==> config.mk <==
export PLATFORM = ihp-sg13g2
export DESIGN_NAME = cdb_arbiter
export DESIGN_NICKNAME = d
export VERILOG_FILES = /design/src/rtl/cdb_arbiter.sv
export SDC_FILE = /design/constraint.sdc
export NUM_CORES = 1
export LEC_CHECK = 0
export ABC_AREA = 0
export BUFFER_PORTS_ARGS = -buffer_cell sg13g2_buf_2
export CORE_MARGIN = 25
export CORE_UTILIZATION = 45
export CTS_CLUSTER_SIZE = 7
export DETAILED_ROUTE_END_ITERATION = 7
export PLACE_DENSITY = 0.65
export SYNTH_ARGS = -nofsm -noshare
export SYNTH_HDL_FRONTEND = slang
export SYNTH_SLANG_ARGS = --single-unit
export TNS_END_PERCENT = 10
==> constraint.sdc <==
create_clock -name clk -period 1.2 [get_ports clk]
set_input_delay 0.06 -clock clk [delete_from_list [all_inputs] [get_ports clk]]
set_output_delay 0.06 -clock clk [all_outputs]
set_load 0.01 [all_outputs]
==> src/rtl/cdb_arbiter.sv <==
// cdb_arbiter: per-unit result queues feeding a round-robin scheduled,
// registered common data bus for the Tomasulo core. Each functional unit
// (0=arith, 1=logic, 2=mpy) pushes results into a small FIFO. One queue head
// per cycle is broadcast on the CDB to the reservation stations, the
// register-status table and the ROB. A synchronous flush drops everything
// queued or in flight when the ROB recovers.
module cdb_arbiter #(
    parameter int REQ_N   = 3,
    parameter int Q_N     = 2,
    parameter int TAG_W   = 5,
    parameter int REG_W   = 5,
    parameter int WORD_W  = 32,
    parameter int ROBID_W = 5,
    localparam int SRC_W  = (REQ_N > 1) ? $clog2(REQ_N) : 1
) (
    input  logic                       clk,
    input  logic                       rst_n,
    input  logic                       flush,
    input  logic [REQ_N-1:0]           fu_vld,
    output logic [REQ_N-1:0]           fu_rdy,
    input  logic [REQ_N*TAG_W-1:0]     fu_tag,
    input  logic [REQ_N*REG_W-1:0]     fu_wa,
    input  logic [REQ_N*WORD_W-1:0]    fu_wdata,
    input  logic [REQ_N*ROBID_W-1:0]   fu_robid,
    output logic                       cdb_vld,
    output logic [TAG_W-1:0]           cdb_tag,
    output logic [REG_W-1:0]           cdb_wa,
    output logic [WORD_W-1:0]          cdb_wdata,
    output logic [ROBID_W-1:0]         cdb_robid,
    output logic [SRC_W-1:0]           cdb_src
);

    localparam int PTR_W = $clog2(Q_N);
    localparam int CNT_W = $clog2(Q_N + 1);

    // One queued result, exactly the fields that travel on the CDB.
    typedef struct packed {
        logic [TAG_W-1:0]   tag;
        logic [REG_W-1:0]   wa;
        logic [WORD_W-1:0]  wdata;
        logic [ROBID_W-1:0] robid;
    } entry_t;

    // Queue storage and bookkeeping.
    entry_t           mem    [REQ_N][Q_N];
    logic [PTR_W-1:0] wr_ptr [REQ_N];
    logic [PTR_W-1:0] rd_ptr [REQ_N];
    logic [CNT_W-1:0] occ    [REQ_N];

    // Per-unit views of the flattened input buses and of the queue heads.
    entry_t           in_ent [REQ_N];
    entry_t           head   [REQ_N];

    logic [REQ_N-1:0] full;
    logic [REQ_N-1:0] cand;
    logic [REQ_N-1:0] push;
    logic [REQ_N-1:0] pop;

    // Scheduler state and decision.
    logic [SRC_W-1:0] rr_ptr;
    logic             grant;
    logic [SRC_W-1:0] winner;

    // Unpack the per-unit input fields and derive queue status flags.
    // NOTE: every always_comb output gets a value on every path (here by
    // construction, elsewhere by a default at the top) so no latch is inferred.
    always_comb begin
        for (int i = 0; i < REQ_N; i++) begin
            in_ent[i].tag   = fu_tag[i*TAG_W +: TAG_W];
            in_ent[i].wa    = fu_wa[i*REG_W +: REG_W];
            in_ent[i].wdata = fu_wdata[i*WORD_W +: WORD_W];
            in_ent[i].robid = fu_robid[i*ROBID_W +: ROBID_W];
            head[i]         = mem[i][rd_ptr[i]];
            full[i]         = (occ[i] == CNT_W'(Q_N));
            cand[i]         = (occ[i] != '0);
        end
    end

    // Ready depends only on registered occupancy, flush and reset, never on
    // fu_vld; a pop in this cycle does not free a full queue until next cycle.
    assign fu_rdy = rst_n ? (~full & {REQ_N{~flush}}) : '0;
    assign push   = fu_vld & fu_rdy;

    // Round-robin search: first non-empty queue at or after rr_ptr, wrapping.
    always_comb begin
        int idx;
        grant  = 1'b0;
        winner = '0;
        idx    = 0;
        for (int k = 0; k < REQ_N; k++) begin
            idx = int'(rr_ptr) + k;
            if (idx >= REQ_N) begin
                idx = idx - REQ_N;
            end
            if (!grant && cand[idx]) begin
                grant  = 1'b1;
                winner = SRC_W'(idx);
            end
        end
    end

    // Pop the winner's head; a flush discards the grant along with the queues.
    always_comb begin
        pop = '0;
        if (grant && !flush) begin
            pop[winner] = 1'b1;
        end
    end

    // Queue pointers and occupancy; flush clears every queue at once.
    // NOTE: sequential state is assigned with <= only, so every register
    // samples the pre-edge values of its neighbours regardless of code order.
    always_ff @(posedge clk or negedge rst_n) begin
        if (!rst_n) begin
            for (int i = 0; i < REQ_N; i++) begin
                wr_ptr[i] <= '0;
                rd_ptr[i] <= '0;
                occ[i]    <= '0;
            end
        end else if (flush) begin
            for (int i = 0; i < REQ_N; i++) begin
                wr_ptr[i] <= '0;
                rd_ptr[i] <= '0;
                occ[i]    <= '0;
            end
        end else begin
            for (int i = 0; i < REQ_N; i++) begin
                if (push[i]) begin
                    wr_ptr[i] <= wr_ptr[i] + PTR_W'(1);
                end
                if (pop[i]) begin
                    rd_ptr[i] <= rd_ptr[i] + PTR_W'(1);
                end
                case ({push[i], pop[i]})
                    2'b10:   occ[i] <= occ[i] + CNT_W'(1);
                    2'b01:   occ[i] <= occ[i] - CNT_W'(1);
                    default: occ[i] <= occ[i];
                endcase
            end
        end
    end

    // Queue storage writes on an accepted push.
    // NOTE: the storage array has no reset; occupancy and pointers alone
    // decide which entries are meaningful, so stale contents are never read.
    always_ff @(posedge clk) begin
        for (int i = 0; i < REQ_N; i++) begin
            if (push[i]) begin
                mem[i][wr_ptr[i]] <= in_ent[i];
            end
        end
    end

    // Registered CDB and round-robin pointer; flush outranks a grant.
    always_ff @(posedge clk or negedge rst_n) begin
        if (!rst_n) begin
            cdb_vld   <= 1'b0;
            cdb_tag   <= '0;
            cdb_wa    <= '0;
            cdb_wdata <= '0;
            cdb_robid <= '0;
            cdb_src   <= '0;
            rr_ptr    <= '0;
        end else if (flush) begin
            cdb_vld   <= 1'b0;
        end else if (grant) begin
            cdb_vld   <= 1'b1;
            cdb_tag   <= head[winner].tag;
            cdb_wa    <= head[winner].wa;
            cdb_wdata <= head[winner].wdata;
            cdb_robid <= head[winner].robid;
            cdb_src   <= winner;
            rr_ptr    <= (winner == SRC_W'(REQ_N - 1)) ? '0 : winner + SRC_W'(1);
        end else begin
            cdb_vld   <= 1'b0;
        end
    end

    // A queue never accepts a push while it is full.
    a_no_overflow: assert property (@(posedge clk) disable iff (!rst_n)
        !(|(push & full)));

    // Every broadcast came from a queue that held data the cycle before.
    a_src_nonempty: assert property (@(posedge clk) disable iff (!rst_n)
        cdb_vld |-> ((($past(cand) >> cdb_src) & REQ_N'(1)) != '0));

    // The scheduler pointer always names a real requester.
    a_rr_range: assert property (@(posedge clk) disable iff (!rst_n)
        ({1'b0, rr_ptr} < (SRC_W + 1)'(REQ_N)));

endmodule

Yosys cells after proc, flatten, opt, wreduce, memory -nomap -nowiden. Memories as Yosys holds them, arrays and structs flattened. Index checks and enable logic that the tools add are counted.

$add $sub $neg: 18. Order comparisons: 18. Equal/unequal tests: 10. Mux-type cells: 61. Bitwise gates (word level): 11. Reductions and logical operators: 23.

Operators by type and width (count): 47-bit 2-to-1 mux (14); 94-bit 2-to-1 mux (3); 47-bit demux with 1-bit select (3); 32-bit by 4-bit < comparator with 1-bit output, second input constant (3); 32-bit 2-to-1 mux (3); 47-bit binary-select mux with 2-bit select (1); 1-bit 2-to-1 mux (21); 2-bit nonzero test (9); 2-bit equality test, second input constant (7); 2-bit greater-or-equal comparator, second input constant (7); 3-bit 2-to-1 mux (4); 1-bit inverter with 2-bit output (6); 2-bit case mux with 2 select lines (3); 3-bit nonzero test (3); 2-bit by 1-bit adder with 2-bit output, second input constant (4); 2-bit 2-to-1 mux (4); 3-bit by 2-bit subtractor with 4-bit output, second input constant (2); 1-bit logical AND (7); 1-bit adder, second input constant (6); 3-bit AND (2); 1-bit binary-select mux with 2-bit select (3); 2-bit by 1-bit equality test with 1-bit output, second input constant (3); 3-bit by 2-bit greater-or-equal comparator with 1-bit output, second input constant (2); 2-bit by 1-bit < comparator with 1-bit output, second input constant (3); other kinds (14) (18).

Bits in registers: 64. RAM bits: 282. Bits of input ports: 147. Word-level logic and storage cells: 158. Memories kept: 1.

Memories: mem (words 3, width 94, rd ports 3, clocked after Yosys merged registers in 0, wr ports 3, line 45) `entry_t mem [REQ_N][Q_N];`.

Logic depth before layout (Yosys ltp). Gate-level depths: netlist of run 1.

Depth after elaboration: 20. Depth in mapped cells: 9.

Worst setup path before layout of run 1. Ideal clock, no wire load.

Path type: reg-to-reg. Start point: register occ[2] in the netlist's numbering. End point: register occ[4] in the netlist's numbering. Setup time: 0.122 ns. Arrival: 0.999 ns. Required time: 1.078 ns. Path slack: 0.079 ns. Cell stages (with the launch flop): 9. Path buffers: 3. Clock period less this slack: 1.121 ns. Cells stage by stage: dfrbpq_1 > buf_4 > or4_1 > buf_2 > buf_4 > a22oi_1 > nor2_1 > a221oi_1 > mux2_1.

Cells in the longest elaborated chain, start to end: 19. Elaborated cells on any way between the ends: 32. Those cells by class: order compare (2); eq/ne (2); mux (20); reduce/logical (8).

Ends and longest elaborated chain: start: declaration (line 48) `logic [CNT_W-1:0] occ [REQ_N];`; start signal: indexed assignment (line 135) `2'b10: occ[i] <= occ[i] + CNT_W'(1);`; start signal: indexed assignment (line 136) `2'b01: occ[i] <= occ[i] - CNT_W'(1);`; start signal: indexed assignment (line 137) `default: occ[i] <= occ[i];`; 2-bit nonzero test (*) (line 75) `cand[i] = (occ[i] != '0);`; 1-bit binary-select mux with 2-bit select (line 95) `if (!grant && cand[idx]) begin`; 1-bit 2-to-1 mux (implied by the code) (2 in series) (line 95); 1-bit 2-to-1 mux (line 95); 1-bit zero test (line 95); 1-bit logical AND (line 95); 1-bit 2-to-1 mux (line 95); 1-bit zero test (line 95); (+2 left out); 2-bit by 3-bit < comparator with 1-bit output (implied by the code) or 2-bit by 1-bit greater-or-equal comparator with 1-bit output (tied branches) (line 106) `pop[winner] = 1'b1;`; 1-bit logical AND (implied by the code) (line 106); 1-bit 2-to-1 mux (implied by the code) (line 106); 1-bit demux with 2-bit select (line 106); 3-bit 2-to-1 mux (*) (line 105) `if (grant && !flush) begin`; 2-bit by 1-bit equality test with 1-bit output or 2-bit equality test (tied branches) (line 134) `case ({push[i], pop[i]})`; 2-bit case mux with 2 select lines (line 134); 6-bit 2-to-1 mux (line 120) `end else if (flush) begin`.

Every way passes the cells marked *; elsewhere a longest branch is shown, timed or not. The select of a mux whose other input is x is not followed. A chain may end at the register's enable or synchronous reset.

Worst setup path after layout of run 1.
Start point: register occ[4] in the netlist's numbering. End point: register cdb_wdata[25].

Cells in the longest elaborated chain, start to end: 15. Elaborated cells on any way between the ends: 25. Those cells by class: mux (18); bitwise (1); reduce/logical (6).

Ends and longest elaborated chain: 2-bit nonzero test (*) (line 75); 1-bit binary-select mux with 2-bit select (line 95); 1-bit 2-to-1 mux (implied by the code) (2 in series) (line 95); 1-bit 2-to-1 mux (line 95); 1-bit zero test (line 95); 1-bit logical AND (line 95); 1-bit 2-to-1 mux (line 95); 1-bit zero test (line 95); 1-bit logical AND (line 95); 2-bit 2-to-1 mux (line 95); 2-bit inverter with 3-bit output (implied by the code) (line 170) `cdb_wdata <= head[winner].wdata;`; 47-bit binary-select mux with 2-bit select (line 170); 47-bit 2-to-1 mux (2 in series); end signal: assignment (line 170); end: declaration (line 28) `output logic [WORD_W-1:0] cdb_wdata,`.

Marked as above.

==> results of run 1 <==
-- metrics by stage --
stage | utilization (%) | total power [mW] | instances | setup TNS (ns)
2_1_floorplan | - | 26.4 | 1632 | 0
5_1_grt | 61.9 | 43.3 | 2153 | -3.42
3_3_place_gp | 53.2 | 29.8 | 1930 | -0.380
4_1_cts | 61.2 | 41.3 | 2139 | -0.0587
6_report | 61.9 | 41.6 | 2153 | -0.148
3_5_place_dp | 53.2 | 30.0 | 1930 | -0.946
-- worst max-delay path, stage by stage (launching register included) --
cell and delay (ns):
sg13g2_dfrbpq_2 0.19, sg13g2_or2_2 0.17, sg13g2_a221oi_1 0.20, sg13g2_buf_4 0.20, sg13g2_buf_8 0.11, sg13g2_a21oi_1 0.06, sg13g2_nand2_1 0.08, sg13g2_o21ai_1 0.08
-- where the power goes --
part / internal [mW] / switching, mW
clock network: 7.39 / 3.58
registers: 19.6 / 1.10
logic: 5.22 / 4.80
-- cell usage in the layout, fill, tap and decap left out, drive strengths merged --
cell type | synthesis | final
nand2b | 57 | 57
dlygate4sd3 | 0 | 141
mux2 | 377 | 377
inv | 5 | 5
dfrbpq | 345 | 345
or3 | 1 | 1
nand3 | 5 | 5
a21oi | 52 | 52
o21ai | 198 | 198
xnor2 | 6 | 6
nor2 | 62 | 62
or2 | 5 | 5
nor3 | 3 | 3
nor2b | 4 | 4
tiehi | 1 | 282
nand2 | 98 | 98
xor2 | 5 | 5
and3 | 1 | 1
or4 | 1 | 1
and2 | 6 | 6
buf | 113 | 493
a221oi | 2 | 2
a22oi | 4 | 4
-- cells by family after synthesis --
family	Yosys count	synth area share, %
xor+xnor	11	0.534
simple gates	243	6.57
mux	377	22.9
compound gates	256	7.83
flops	345	56.6
buf+inv	118	5.57
other cells	1	0.0243
-- metal layers --
metal   routed length, um  up-vias  track usage [%]
Metal1                  -     6302                -
Metal2              35500     5349             21.9
Metal3              26600      155             13.1
Metal4               1050        0           0.0816
Metal5                  0        -                0
-- flip-flops by register name, summed over array words and instances (netlist names) --
signal / cells
mem: 282
cdb_wdata: 32
occ: 6
cdb_robid: 5
cdb_tag: 5
cdb_wa: 5
rd_ptr: 3
wr_ptr: 3
cdb_src: 2
cdb_vld: 1
rr_ptr: 1
-- worst max-delay path by stage --
stage                                      start                         to  slack, ns  depth (start not counted)
after floorplan               occ[2]$_DFFE_PN0P_         occ[4]$_DFFE_PN0P_       0.08                          8
after global placement        occ[2]$_DFFE_PN0P_      mem[0][157]$_DFFE_PP_      -0.03                          7
after detailed placement      occ[2]$_DFFE_PN0P_      mem[0][151]$_DFFE_PP_      -0.05                          7
after CTS                 cdb_src[0]$_DFFE_PN0P_     cdb_tag[1]$_DFFE_PN0P_      -0.02                          7
after global routing          occ[4]$_DFFE_PN0P_  cdb_wdata[17]$_DFFE_PN0P_      -0.10                          8
final                         occ[4]$_DFFE_PN0P_  cdb_wdata[25]$_DFFE_PN0P_      -0.03                          7
-- timing repair --
item,CTS,global route
setup buffers,2,14
resized for setup,17,68
hold buffers,141,0
endpoints found under the hold margin,282,0
pin swaps,6,18
endpoints found under the setup margin,66,105
gates cloned,0,0
-- layout make-up --
type	count	area [sq um]	share of cell area [%]
sequential	345	16900	42.0
timing repair buffer	568	6980	17.4
clock buffer	66	2800	6.95
tie	282	2050	5.09
multi-input combinational	887	11500	28.5
inverter	5	27.2	0.0676
==> summary.md, run 1 <==
| Metric | Value |
|---|---|
| Final setup fails | `10` |
| Static leakage | `1900 nW` |
| Buffers on Ports | `199` |
| Number of synthesized register bits | `345` |
| Worst reg2reg path endpoint | `cdb_wdata[25]$_DFFE_PN0P_` |
| Startpoint of the most critical register-to-register path | `occ[4]$_DFFE_PN0P_` |
| Most common flop cell mapped by yosys | `sg13g2_dfrbpq_1` |
| Transition time at the pin with the least slew margin | `0.259 ns` |
| Post-route minimum period | `1.23 ns` |
| Most frequent cell after synthesis | `sg13g2_mux2_1` |
| Data required time at the worst endpoint | `1.41 ns` |
| Critical Path End Type | `flop` |
| Die Outline Area | `0.0947 sq mm` |
| RSZ-0062 raised after global routing | `yes` |
| Syn Area/Cell | `22.1 sq um` |
| Worst-skew pair later-pin latency | `0.35 ns` |
| Cell count of the worst reg-to-reg path | `7` |
| Placed inst area | `0.0346 sq mm` |
| Global-route wire length before repair | `92700 um` |
| Vias | `11806` |
| Netlist area before placement | `0.0299 sq mm` |
| Post-route antenna net violation count | `0` |
| Leading area contributor after synthesis | `sg13g2_dfrbpq_1` |
| Die Width | `308 um` |
| All-Layer GR Usage | `8.54%` |
| IO Pins | `200` |
| Classification of the worst-slack hold path | `input pin to flop` |
| CTS HTree Levels | `3` |
| Initial antenna violation count | `0` |
| Area added between synthesis and finish | `34.7%` |
| Router iterations before antenna repair | `5` |
| Starting density of the core | `45.9%` |
| CTS Buffer Depth | `3` |
| Number of synthesis warnings | `2` |
| Post-Place Setup Slack | `-0.0519 ns` |
| Vias in the first global route | `12476` |
| Final critical-path setup slack | `-0.0345 ns` |
| Violations in the final reports | `setup timing` |
| Min Hold Slack | `0.0447 ns` |
| Via density | `5.48` |
| Number of tap cells inserted | `0` |
| Count of pins over their slew limit | `0` |
| Share of cells above drive strength 1 | `20.6%` |
| Worst vdd rail ir drop | `0.0250 V` |
| Kind of start point of the critical path | `flop` |
| Largest clock skew in the final design | `0.0139 ns` |
| Overflow after GRT | `0` |
| Run status | `finished, violations left` |
| Final Hold Vio Count | `0` |
| Nets@finish | `2295` |
| Arrival time of data at the critical path endpoint | `1.45 ns` |
| Power per standard cell area | `1040 mW/mm^2` |
| Final antenna diode count | `0` |
| # DRC | `0` |
| Global placement routability congestion | `0.530` |
| Final critical-path share of the clock period | `103%` |
| Relative max-transition margin | `89.7%` |
| Vertical extent of the die | `308 um` |
| Most instantiated cells after synthesis | `sg13g2_mux2_1 (377), sg13g2_dfrbpq_1 (345), sg13g2_o21ai_1 (198), sg13g2_nand2_1 (97), sg13g2_nor2_1 (59)` |
| Max-fanout violation count | `0` |
| Hold worst-path end | `occ[5]$_DFFE_PN0P_` |
| Number of instances on the worst hold path | `5` |
| Type of the worst setup path | `flop to flop` |
| Count of different cell masters after synthesis | `31` |
| CTS Root Cell | `sg13g2_buf_8` |
| Detail-routed net length per standard cell | `29.3 um` |
| Start point of the worst hold path | `fu_vld[0]` |
| Share of the yosys chip area belonging to registers | `56.6%` |
| Number of max-cap violations | `0` |
| Fmax | `0.810 GHz` |
| Clock buffer count from CTS | `59` |
| Worst-path maximum fanout | `8` |
| Number of instances in the synthesized netlist | `1351` |
| Estimated wirelength of the detail-placed design | `49600 um` |
| Cell types occupying the most area after synthesis | `sg13g2_dfrbpq_1 (57%), sg13g2_mux2_1 (23%), sg13g2_o21ai_1 (6.0%), sg13g2_nand2_1 (2.4%), sg13g2_buf_8 (2.1%)` |
| Initial DRC Count | `552` |
| Flop-to-flop setup slack | `-0.03 ns` |
| Post-Layout Inst Area | `0.0402 sq mm` |
| Core outline area | `0.0650 sq mm` |
| Fillers | `3116` |
| CTS tree | `done` |
| Portion of synthesized cell area occupied by the leading cell type | `56.6%` |
| Number of cell rows | `67` |
| Clock transition time at the flip-flop clock pins of the worst setup and hold paths | `0.03 ns` |
| Maximum number of pins on one net before global-route repair | `9` |
| Sinks on the clock net | `345` |
| Post-detailed-routing wire length | `63100 um` |
Power figures use the tool's default switching activity.
==> run 2: changes to the inputs <==
ABC_AREA = 1   (was 0)
CORE_UTILIZATION = 50   (was 45)
PLACE_DENSITY = 0.75   (was 0.65)
==> run 2 against run 1 <==
The flow still finishes with violations (setup timing). Worst setup slack lost 0.26 ns. Worst hold slack better by 0.046 ns. Via count increased by 26%. Area after synthesis fell by 2.3%. Die area fell by 10%. Final area rose by 2.7%. Critical path type unchanged. Largest cell class unchanged. Highest routed layer is now Metal5.
==> summary.md, run 2 <==
| Metric | Value |
|---|---|
| Run status | `finished, violations left (unchanged)` |
| Violations in the final reports | `setup timing (unchanged)` |
| Die Outline Area | `0.0851 sq mm (was 0.0947 sq mm)` |
| Final critical-path setup slack | `-0.296 ns (was -0.0345 ns)` |
| Arrival time of data at the critical path endpoint | `1.69 ns (was 1.45 ns)` |
| Number of synthesis warnings | `2 (unchanged)` |
| Number of cell rows | `63 (was 67)` |
| Most common flop cell mapped by yosys | `sg13g2_dfrbpq_1 (unchanged)` |
| Most frequent cell after synthesis | `sg13g2_nand2_1 (was sg13g2_mux2_1)` |
| Number of tap cells inserted | `0 (unchanged)` |
| All-Layer GR Usage | `11.2% (was 8.54%)` |
| Static leakage | `1380 nW (was 1900 nW)` |
| Most common cell after layout, fill and taps aside | `sg13g2_nand2_1 (was sg13g2_mux2_1)` |
| Buffers on Ports | `199 (unchanged)` |
| Number of instances in the synthesized netlist | `1779 (was 1351)` |
| Vertical extent of the die | `292 um (was 308 um)` |
| Worst vdd rail ir drop | `0.0260 V (was 0.0250 V)` |
| CTS Buffer Depth | `3 (unchanged)` |
| Portion of synthesized cell area occupied by the leading cell type | `57.9% (was 56.6%)` |
| Initial DRC Count | `1119 (was 552)` |
| Power spent charging and discharging nets | `14.8 mW (was 9.48 mW)` |
| Metal3 WL post-DR | `32000 um (was 26600 um)` |
| IO Pins | `200 (unchanged)` |
| Type of the worst setup path | `flop to flop (unchanged)` |
| Number of synthesized register bits | `345 (unchanged)` |
| Starting density of the core | `50.9% (was 45.9%)` |
| Switching Share | `28.0% (was 22.8%)` |
| CTS HTree Levels | `3 (unchanged)` |
| Leading area contributor after synthesis | `sg13g2_dfrbpq_1 (unchanged)` |
| Number of max-cap violations | `0 (unchanged)` |
| Worst-skew pair later-pin latency | `0.33 ns (was 0.35 ns)` |
| Logic gate share of total power | `34.1% (was 24.1%)` |
| Aggregate negative setup slack | `-15.35 ns (was -0.148 ns)` |
| Clock transition time at the flip-flop clock pins of the worst setup and hold paths | `0.03 ns (about the same)` |
| Largest family of logic cells by synthesized area | `compound AO/OA/AOI/OAI gates (was multiplexers)` |
| Transition time at the pin with the least slew margin | `0.261 ns (was 0.259 ns)` |
| Cell count of the worst reg-to-reg path | `14 (was 7)` |
| Final critical-path share of the clock period | `125% (was 103%)` |
| Cell types occupying the most area after synthesis | `sg13g2_dfrbpq_1 (58%), sg13g2_o21ai_1 (12%), sg13g2_nand2_1 (11%), sg13g2_mux2_1 (4.8%), sg13g2_a21oi_1 (3.3%) (was sg13g2_dfrbpq_1 (57%), sg13g2_mux2_1 (23%), sg13g2_o21ai_1 (6.0%), sg13g2_nand2_1 (2.4%), sg13g2_buf_8 (2.1%))` |
| Max-fanout violation count | `0 (unchanged)` |
| Maximum number of pins on one net before global-route repair | `9 (unchanged)` |
| Vias in the first global route | `15058 (was 12476)` |
| Sequential share of power | `45.0% (was 49.6%)` |
| Syn Area/Cell | `16.4 sq um (was 22.1 sq um)` |
| Global-route wire length before repair | `110000 um (was 92700 um)` |
| Initial antenna violation count | `0 (unchanged)` |
| Post-detailed-routing wire length | `74600 um (was 63100 um)` |
| Netlist area before placement | `0.0292 sq mm (was 0.0299 sq mm)` |
| Post-synthesis simple-gate area fraction | `14.9% (was 6.57%)` |
| Largest clock skew in the final design | `0.00907 ns (was 0.0139 ns)` |
| Vias | `14866 (was 11806)` |
| CTS tree | `done (unchanged)` |
| Estimated wirelength of the detail-placed design | `56500 um (was 49600 um)` |
| Fillers | `2420 (was 3116)` |
| Total power | `53.0 mW (was 41.6 mW)` |
| Final setup fails | `121 (was 10)` |
| Relative max-transition margin | `89.6% (was 89.7%)` |
| # DRC | `0 (unchanged)` |
| Most instantiated cells after synthesis | `sg13g2_nand2_1 (455), sg13g2_o21ai_1 (379), sg13g2_dfrbpq_1 (345), sg13g2_inv_1 (165), sg13g2_a21oi_1 (106) (was sg13g2_mux2_1 (377), sg13g2_dfrbpq_1 (345), sg13g2_o21ai_1 (198), sg13g2_nand2_1 (97), sg13g2_nor2_1 (59))` |
| Die Width | `292 um (was 308 um)` |
| Routed length on Metal4 | `4350 um (was 1050 um)` |
| Count of pins over their slew limit | `0 (unchanged)` |
| Router iterations before antenna repair | `5 (unchanged)` |
| Total routed wire length on the Metal2 layer | `38200 um (was 35500 um)` |
| Mux contribution to synthesized area | `4.85% (was 22.9%)` |
| Most used cells in the layout excluding fill and tap cells | `sg13g2_nand2_1 (434), sg13g2_o21ai_1 (379), sg13g2_dfrbpq_1 (342) (was sg13g2_mux2_1 (377), sg13g2_dfrbpq_1 (340), sg13g2_tiehi (282))` |
| Detail-routed net length per standard cell | `28.2 um (was 29.3 um)` |
| Overflow after GRT | `0 (unchanged)` |
| Final antenna diode count | `0 (unchanged)` |
| Synthesized-area fraction occupied by xor and xnor cells | `0.249% (was 0.534%)` |
| Flip-flop count of the largest register, all copies and words added | `282 (unchanged)` |
| Sinks on the clock net | `345 (unchanged)` |
| Internal power consumption | `38.2 mW (was 32.2 mW)` |
| Area added between synthesis and finish | `41.5% (was 34.7%)` |
| Post-route minimum period | `1.50 ns (was 1.23 ns)` |
| Share of cells above drive strength 1 | `21.1% (was 20.6%)` |
| Post-route antenna net violation count | `0 (unchanged)` |
| Count of different cell masters after synthesis | `26 (was 31)` |
| Global placement routability congestion | `0.555 (was 0.530)` |
| Compound-cell area share of the yosys netlist | `15.2% (was 7.83%)` |
| CTS Root Cell | `sg13g2_buf_8 (unchanged)` |
| Nets@finish | `2782 (was 2295)` |
| Data required time at the worst endpoint | `1.39 ns (was 1.41 ns)` |
| Clock power share | `20.9% (was 26.3%)` |
| Critical Path End Type | `flop (unchanged)` |
| Fmax | `0.668 GHz (was 0.810 GHz)` |
| Via density | `5.62 (was 5.48)` |
| Power per standard cell area | `1280 mW/mm^2 (was 1040 mW/mm^2)` |
| Core outline area | `0.0574 sq mm (was 0.0650 sq mm)` |
| Worst-path maximum fanout | `8 (unchanged)` |
| Classification of the worst-slack hold path | `input pin to asynchronous set/reset pin (was input pin to flop)` |
| RSZ-0062 raised after global routing | `yes (unchanged)` |
| Share of the yosys chip area belonging to registers | `57.9% (was 56.6%)` |
| Clock buffer count from CTS | `59 (unchanged)` |
| Kind of start point of the critical path | `flop (unchanged)` |
| Final Hold Vio Count | `0 (unchanged)` |
==> run 2: changes by cell type in the layout (fill, tap and decap cells not counted), sizes merged, moves of 52 or more <==
cell	before	now
a21oi	52	108
buf	493	566
inv	5	170
mux2	377	78
nand2	98	460
nand2b	57	5
o21ai	198	379
==> run 2: power groups by stage <==
stage	combinational [mW]	clock, mW	sequential (mW)
6_report	18.1	11.0	23.9
5_1_grt	19.5	11.5	24.1
4_1_cts	16.7	11.0	23.8
3_5_place_dp	15.0	0	23.8
3_3_place_gp	14.4	0	23.7
2_1_floorplan	8.76	0	23.3
==> run 2: metrics by stage <==
| step | hold WS, ns | cell area (sq um) | util (%) | worst slack [ns] | std cells |
|---|---|---|---|---|---|
| after global routing | 0.0673 | 41300 | 72.0 | -0.380 | 2644 |
| after CTS | 0.0632 | 40900 | 71.3 | -0.219 | 2640 |
| after floorplan | 0.157 | 31300 | - | -0.110 | 2060 |
| final | 0.0904 | 41300 | 72.0 | -0.296 | 2644 |
| after global placement | 0.253 | 35200 | 61.4 | -0.301 | 2419 |
| after detailed placement | 0.258 | 35200 | 61.4 | -0.367 | 2420 |
==> run 2: routing by layer <==
| metal | track usage, % | vias up | share of wire [%] |
|---|---|---|---|
| Metal5 | 0.0404 | - | 0.16 |
| Metal4 | 1.15 | 8 | 5.8 |
| Metal3 | 17.3 | 504 | 43 |
| Metal2 | 27.6 | 6852 | 51 |
| Metal1 | - | 7502 | - |
==> run 2: worst max-delay path, cell delays in order, from the launching register on <==
cell	delay (ns)
sg13g2_dfrbpq_2	0.21
sg13g2_xnor2_1	0.12
sg13g2_buf_2	0.13
sg13g2_nand2b_2	0.05
sg13g2_nand2_2	0.04
sg13g2_nor2b_1	0.03
sg13g2_nor2_1	0.08
sg13g2_nand2_2	0.08
sg13g2_buf_8	0.12
sg13g2_buf_16	0.09
sg13g2_buf_8	0.08
sg13g2_nand2_2	0.03
sg13g2_a21oi_2	0.03
sg13g2_or2_1	0.13
sg13g2_o21ai_1	0.12
==> run 2: worst paths after layout <==
kind                                              from                        end  slack [ns]
worst max-delay path            cdb_src[0]$_DFFE_PN0P_   cdb_wdata[6]$_DFFE_PN0P_       -0.30
worst min-delay path                             rst_n  cdb_wdata[14]$_DFFE_PN0P_        0.09
worst max register to register  cdb_src[0]$_DFFE_PN0P_   cdb_wdata[6]$_DFFE_PN0P_       -0.30
worst min register to register   mem[0][106]$_DFFE_PP_      mem[0][106]$_DFFE_PP_        0.29
max in group asynchronous                        rst_n      wr_ptr[2]$_DFFE_PN0P_        0.26
min in group clk                             fu_vld[1]      wr_ptr[1]$_DFFE_PN0P_        0.09
==> run 2: cells by family (layout without fill, tap and decap cells) <==
family          after synthesis  count (layout)
flops                       345             345
compound gates              487             487
other cells                   1             282
xor+xnor                      5               5
buf+inv                     294             878
mux                          78              78
simple gates                569             569
==> run 2: area by class of cell <==
class | instances | area (sq um) | area share, %
inverters | 170 | 956 | 2.31
clock buffers | 70 | 2830 | 6.84
repair buffers | 638 | 8010 | 19.4
tie cells | 282 | 2050 | 4.95
flip-flops and latches | 345 | 16900 | 40.9
multi-input cells | 1139 | 10600 | 25.6
==> run 2: repair_timing <==
action                                 in CTS  in global routing
setup buffers                               9                  4
setup endpoints to repair                 185                325
resized for setup                          86                 58
hold buffers                              142                  0
endpoints found under the hold margin     283                  0
pin swaps                                  41                 40
==> run 3: changes to the inputs <==
ABC_AREA = default   (was 1)
PLACE_DENSITY = 0.72   (was 0.75)
clock period = 1.55 ns   (was 1.2 ns; I/O delays follow)
==> run 3 against run 2 <==
The flow now finishes without violations. Clock skew is 0.00057 ns higher. Flip-flop and latch count is the same. Final area is 6.1% lower. Clock power shrank 23%. Critical path type unchanged. Highest routed layer is now Metal4. Die area increased by 1.9%. Critical path depth decreased by 7. Critical endpoint unchanged. Register-to-register slack better by 0.45 ns. Global-route usage shrank 1.9 points. Utilization is 6.2 points lower.
==> summary.md, run 3 (synthesis results as in run 1) <==
| Metric | Value |
|---|---|
| Classification of the worst-slack hold path | `input pin to flop (was input pin to asynchronous set/reset pin)` |
| Vias in the first global route | `12371 (was 15058)` |
| Count of pins over their slew limit | `0 (unchanged)` |
| Most common cell after layout, fill and taps aside | `sg13g2_mux2_1 (was sg13g2_nand2_1)` |
| Overflow after GRT | `0 (unchanged)` |
| CTS Root Cell | `sg13g2_buf_8 (unchanged)` |
| Relative max-transition margin | `85.9% (was 89.6%)` |
| Max-fanout violation count | `0 (unchanged)` |
| Vias | `11711 (was 14866)` |
| Detail-routed net length per standard cell | `29.7 um (was 28.2 um)` |
| Multi-input combinational cell area | `0.0113 sq mm (was 0.0106 sq mm)` |
| CTS tree | `done (unchanged)` |
| Global-route wire length before repair | `92100 um (was 110000 um)` |
| Post-route antenna net violation count | `0 (unchanged)` |
| Worst-path maximum fanout | `8 (unchanged)` |
| Fillers | `2677 (was 2420)` |
| Number of cell rows | `64 (was 63)` |
| Final Hold Vio Count | `0 (unchanged)` |
| Number of instances in the placed design | `1897 (was 2420)` |
| Type of the worst setup path | `flop to flop (unchanged)` |
| Die Outline Area | `0.0867 sq mm (was 0.0851 sq mm)` |
| Nets@finish | `2246 (was 2782)` |
| Vertical extent of the die | `294 um (was 292 um)` |
| Clock transition time at the flip-flop clock pins of the worst setup and hold paths | `0.03 ns (about the same)` |
| Placed inst area | `0.0337 sq mm (was 0.0352 sq mm)` |
| Sinks on the clock net | `345 (unchanged)` |
| Util after Layout | `65.8% (was 72.0%)` |
| Routed length on Metal4 | `1060 um (was 4350 um)` |
| Arrival time of data at the critical path endpoint | `1.59 ns (was 1.69 ns)` |
| Power per standard cell area | `811 mW/mm^2 (was 1280 mW/mm^2)` |
| Most used cells in the layout excluding fill and tap cells | `sg13g2_mux2_1 (377), sg13g2_dfrbpq_1 (345), sg13g2_tiehi (282) (was sg13g2_nand2_1 (434), sg13g2_o21ai_1 (379), sg13g2_dfrbpq_1 (342))` |
| Estimated wirelength of the detail-placed design | `48600 um (was 56500 um)` |
| Flop-to-flop setup slack | `0.16 ns (was -0.30 ns)` |
| Post-Layout Inst Area | `0.0388 sq mm (was 0.0413 sq mm)` |
| Starting density of the core | `50.6% (was 50.9%)` |
| Area added between synthesis and finish | `29.9% (was 41.5%)` |
| Metal3 WL post-DR | `25600 um (was 32000 um)` |
| IO Pins | `200 (unchanged)` |
| Post-route minimum period | `1.39 ns (was 1.50 ns)` |
| Register area | `0.0169 sq mm (about the same)` |
| Router iterations before antenna repair | `5 (unchanged)` |
| Run status | `finished, final reports clean (was finished, violations left)` |
| Post-detailed-routing wire length | `62600 um (was 74600 um)` |
| Final std cells w/o fill | `2104 (was 2644)` |
| Maximum number of pins on one net before global-route repair | `9 (unchanged)` |
| All-Layer GR Usage | `9.28% (was 11.2%)` |
| RSZ-0062 raised after global routing | `no (was yes)` |
| Static leakage | `1590 nW (was 1380 nW)` |
| Aggregate negative setup slack | `0 ns (was -15.35 ns)` |
| Clock buffer count from CTS | `59 (unchanged)` |
| Global placement routability congestion | `0.522 (was 0.555)` |
| Final setup fails | `0 (was 121)` |
| Flip-flop count of the largest register, all copies and words added | `282 (unchanged)` |
| Worst-skew pair later-pin latency | `0.33 ns (about the same)` |
| Data required time at the worst endpoint | `1.74 ns (was 1.39 ns)` |
| Transition time at the pin with the least slew margin | `0.354 ns (was 0.261 ns)` |
| # DRC | `0 (unchanged)` |
| Kind of start point of the critical path | `flop (unchanged)` |
| Die Width | `294 um (was 292 um)` |
| Via density | `5.57 (was 5.62)` |
| Share of cells above drive strength 1 | `15.4% (was 21.1%)` |
| Number of max-cap violations | `0 (unchanged)` |
| Fmax | `0.718 GHz (was 0.668 GHz)` |
| CTS HTree Levels | `3 (unchanged)` |
| Buffers on Ports | `199 (unchanged)` |
| Total power | `31.5 mW (was 53.0 mW)` |
| Final antenna diode count | `0 (unchanged)` |
| Final critical-path share of the clock period | `89.8% (was 125%)` |
| Initial DRC Count | `532 (was 1119)` |
| Largest clock skew in the final design | `0.00964 ns (was 0.00907 ns)` |
| Worst vdd rail ir drop | `0.0152 V (was 0.0260 V)` |
| Initial antenna violation count | `0 (unchanged)` |
| Number of tap cells inserted | `0 (unchanged)` |
| CTS Buffer Depth | `3 (unchanged)` |
| Critical Path End Type | `flop (unchanged)` |
| Total routed wire length on the Metal2 layer | `35900 um (was 38200 um)` |
| Core outline area | `0.0590 sq mm (was 0.0574 sq mm)` |
==> run 3: cell types whose count changed in the layout (fill, tap and decap cells not counted), sizes merged, moves of 13 or more <==
cell,previous run,this run
o21ai,379,198
nand2b,5,57
nor2b,17,4
nand2,460,98
mux2,78,377
a21oi,108,52
nor2,16,62
buf,566,444
nand3,28,5
inv,170,5
or2,39,5
==> run 3: layout make-up <==
class	instances	area share [%]
Clock buffer	66	7.21
Inverter	5	0.0701
Multi-Input combinational cell	887	29.1
Sequential cell	345	43.5
Tie cell	282	5.27
Timing Repair Buffer	519	14.8
==> run 3: worst paths after layout <==
kind | start | endpoint | depth (start not counted)
setup reg to reg | occ[4]$_DFFE_PN0P_ | cdb_wdata[6]$_DFFE_PN0P_ | 7
hold reg to reg | cdb_wdata[12]$_DFFE_PN0P_ | cdb_wdata[12]$_DFFE_PN0P_ | 2
setup / recovery | occ[4]$_DFFE_PN0P_ | cdb_wdata[6]$_DFFE_PN0P_ | 7
hold / removal | fu_vld[0] | wr_ptr[2]$_DFFE_PN0P_ | 5
max in group asynchronous | rst_n | rd_ptr[1]$_DFFE_PN0P_ | 5
min in group asynchronous | rst_n | cdb_wdata[6]$_DFFE_PN0P_ | 2
==> run 3: repair_timing <==
item                                    CTS  global route
endpoints found under the setup margin    0             3
setup buffers                             0             0
resized for setup                         0             2
hold buffers                            141             0
endpoints found under the hold margin   282             0
==> run 3: worst max-delay path, cell delays in order (launching register included) <==
cell and delay (ns):
sg13g2_dfrbpq_1 0.22, sg13g2_or2_1 0.19, sg13g2_and3_1 0.17, sg13g2_buf_2 0.15, sg13g2_buf_1 0.16, sg13g2_o21ai_1 0.12
sg13g2_nand2_1 0.11, sg13g2_o21ai_1 0.12
==> run 3: through the flow <==
stage                     hold slack, ns  setup WS [ns]
final                             0.0428          0.158
after global routing              0.0325         0.0356
after CTS                         0.0275          0.136
after detailed placement           0.275          0.154
after global placement             0.272          0.193
after floorplan                    0.175          0.429
==> run 3: report_power, final <==
group	switching [mW]	internal, mW
sequential	0.900	15.1
clock	2.74	5.72
combinational	3.48	3.49
total	7.12	24.3
==> run 3: metal layers <==
metal,GRT usage [%],up-vias,share of wire [%]
Metal5,0,-,0
Metal4,0,0,1.7
Metal3,13.8,166,41
Metal2,24.5,5337,57
Metal1,-,6208,-
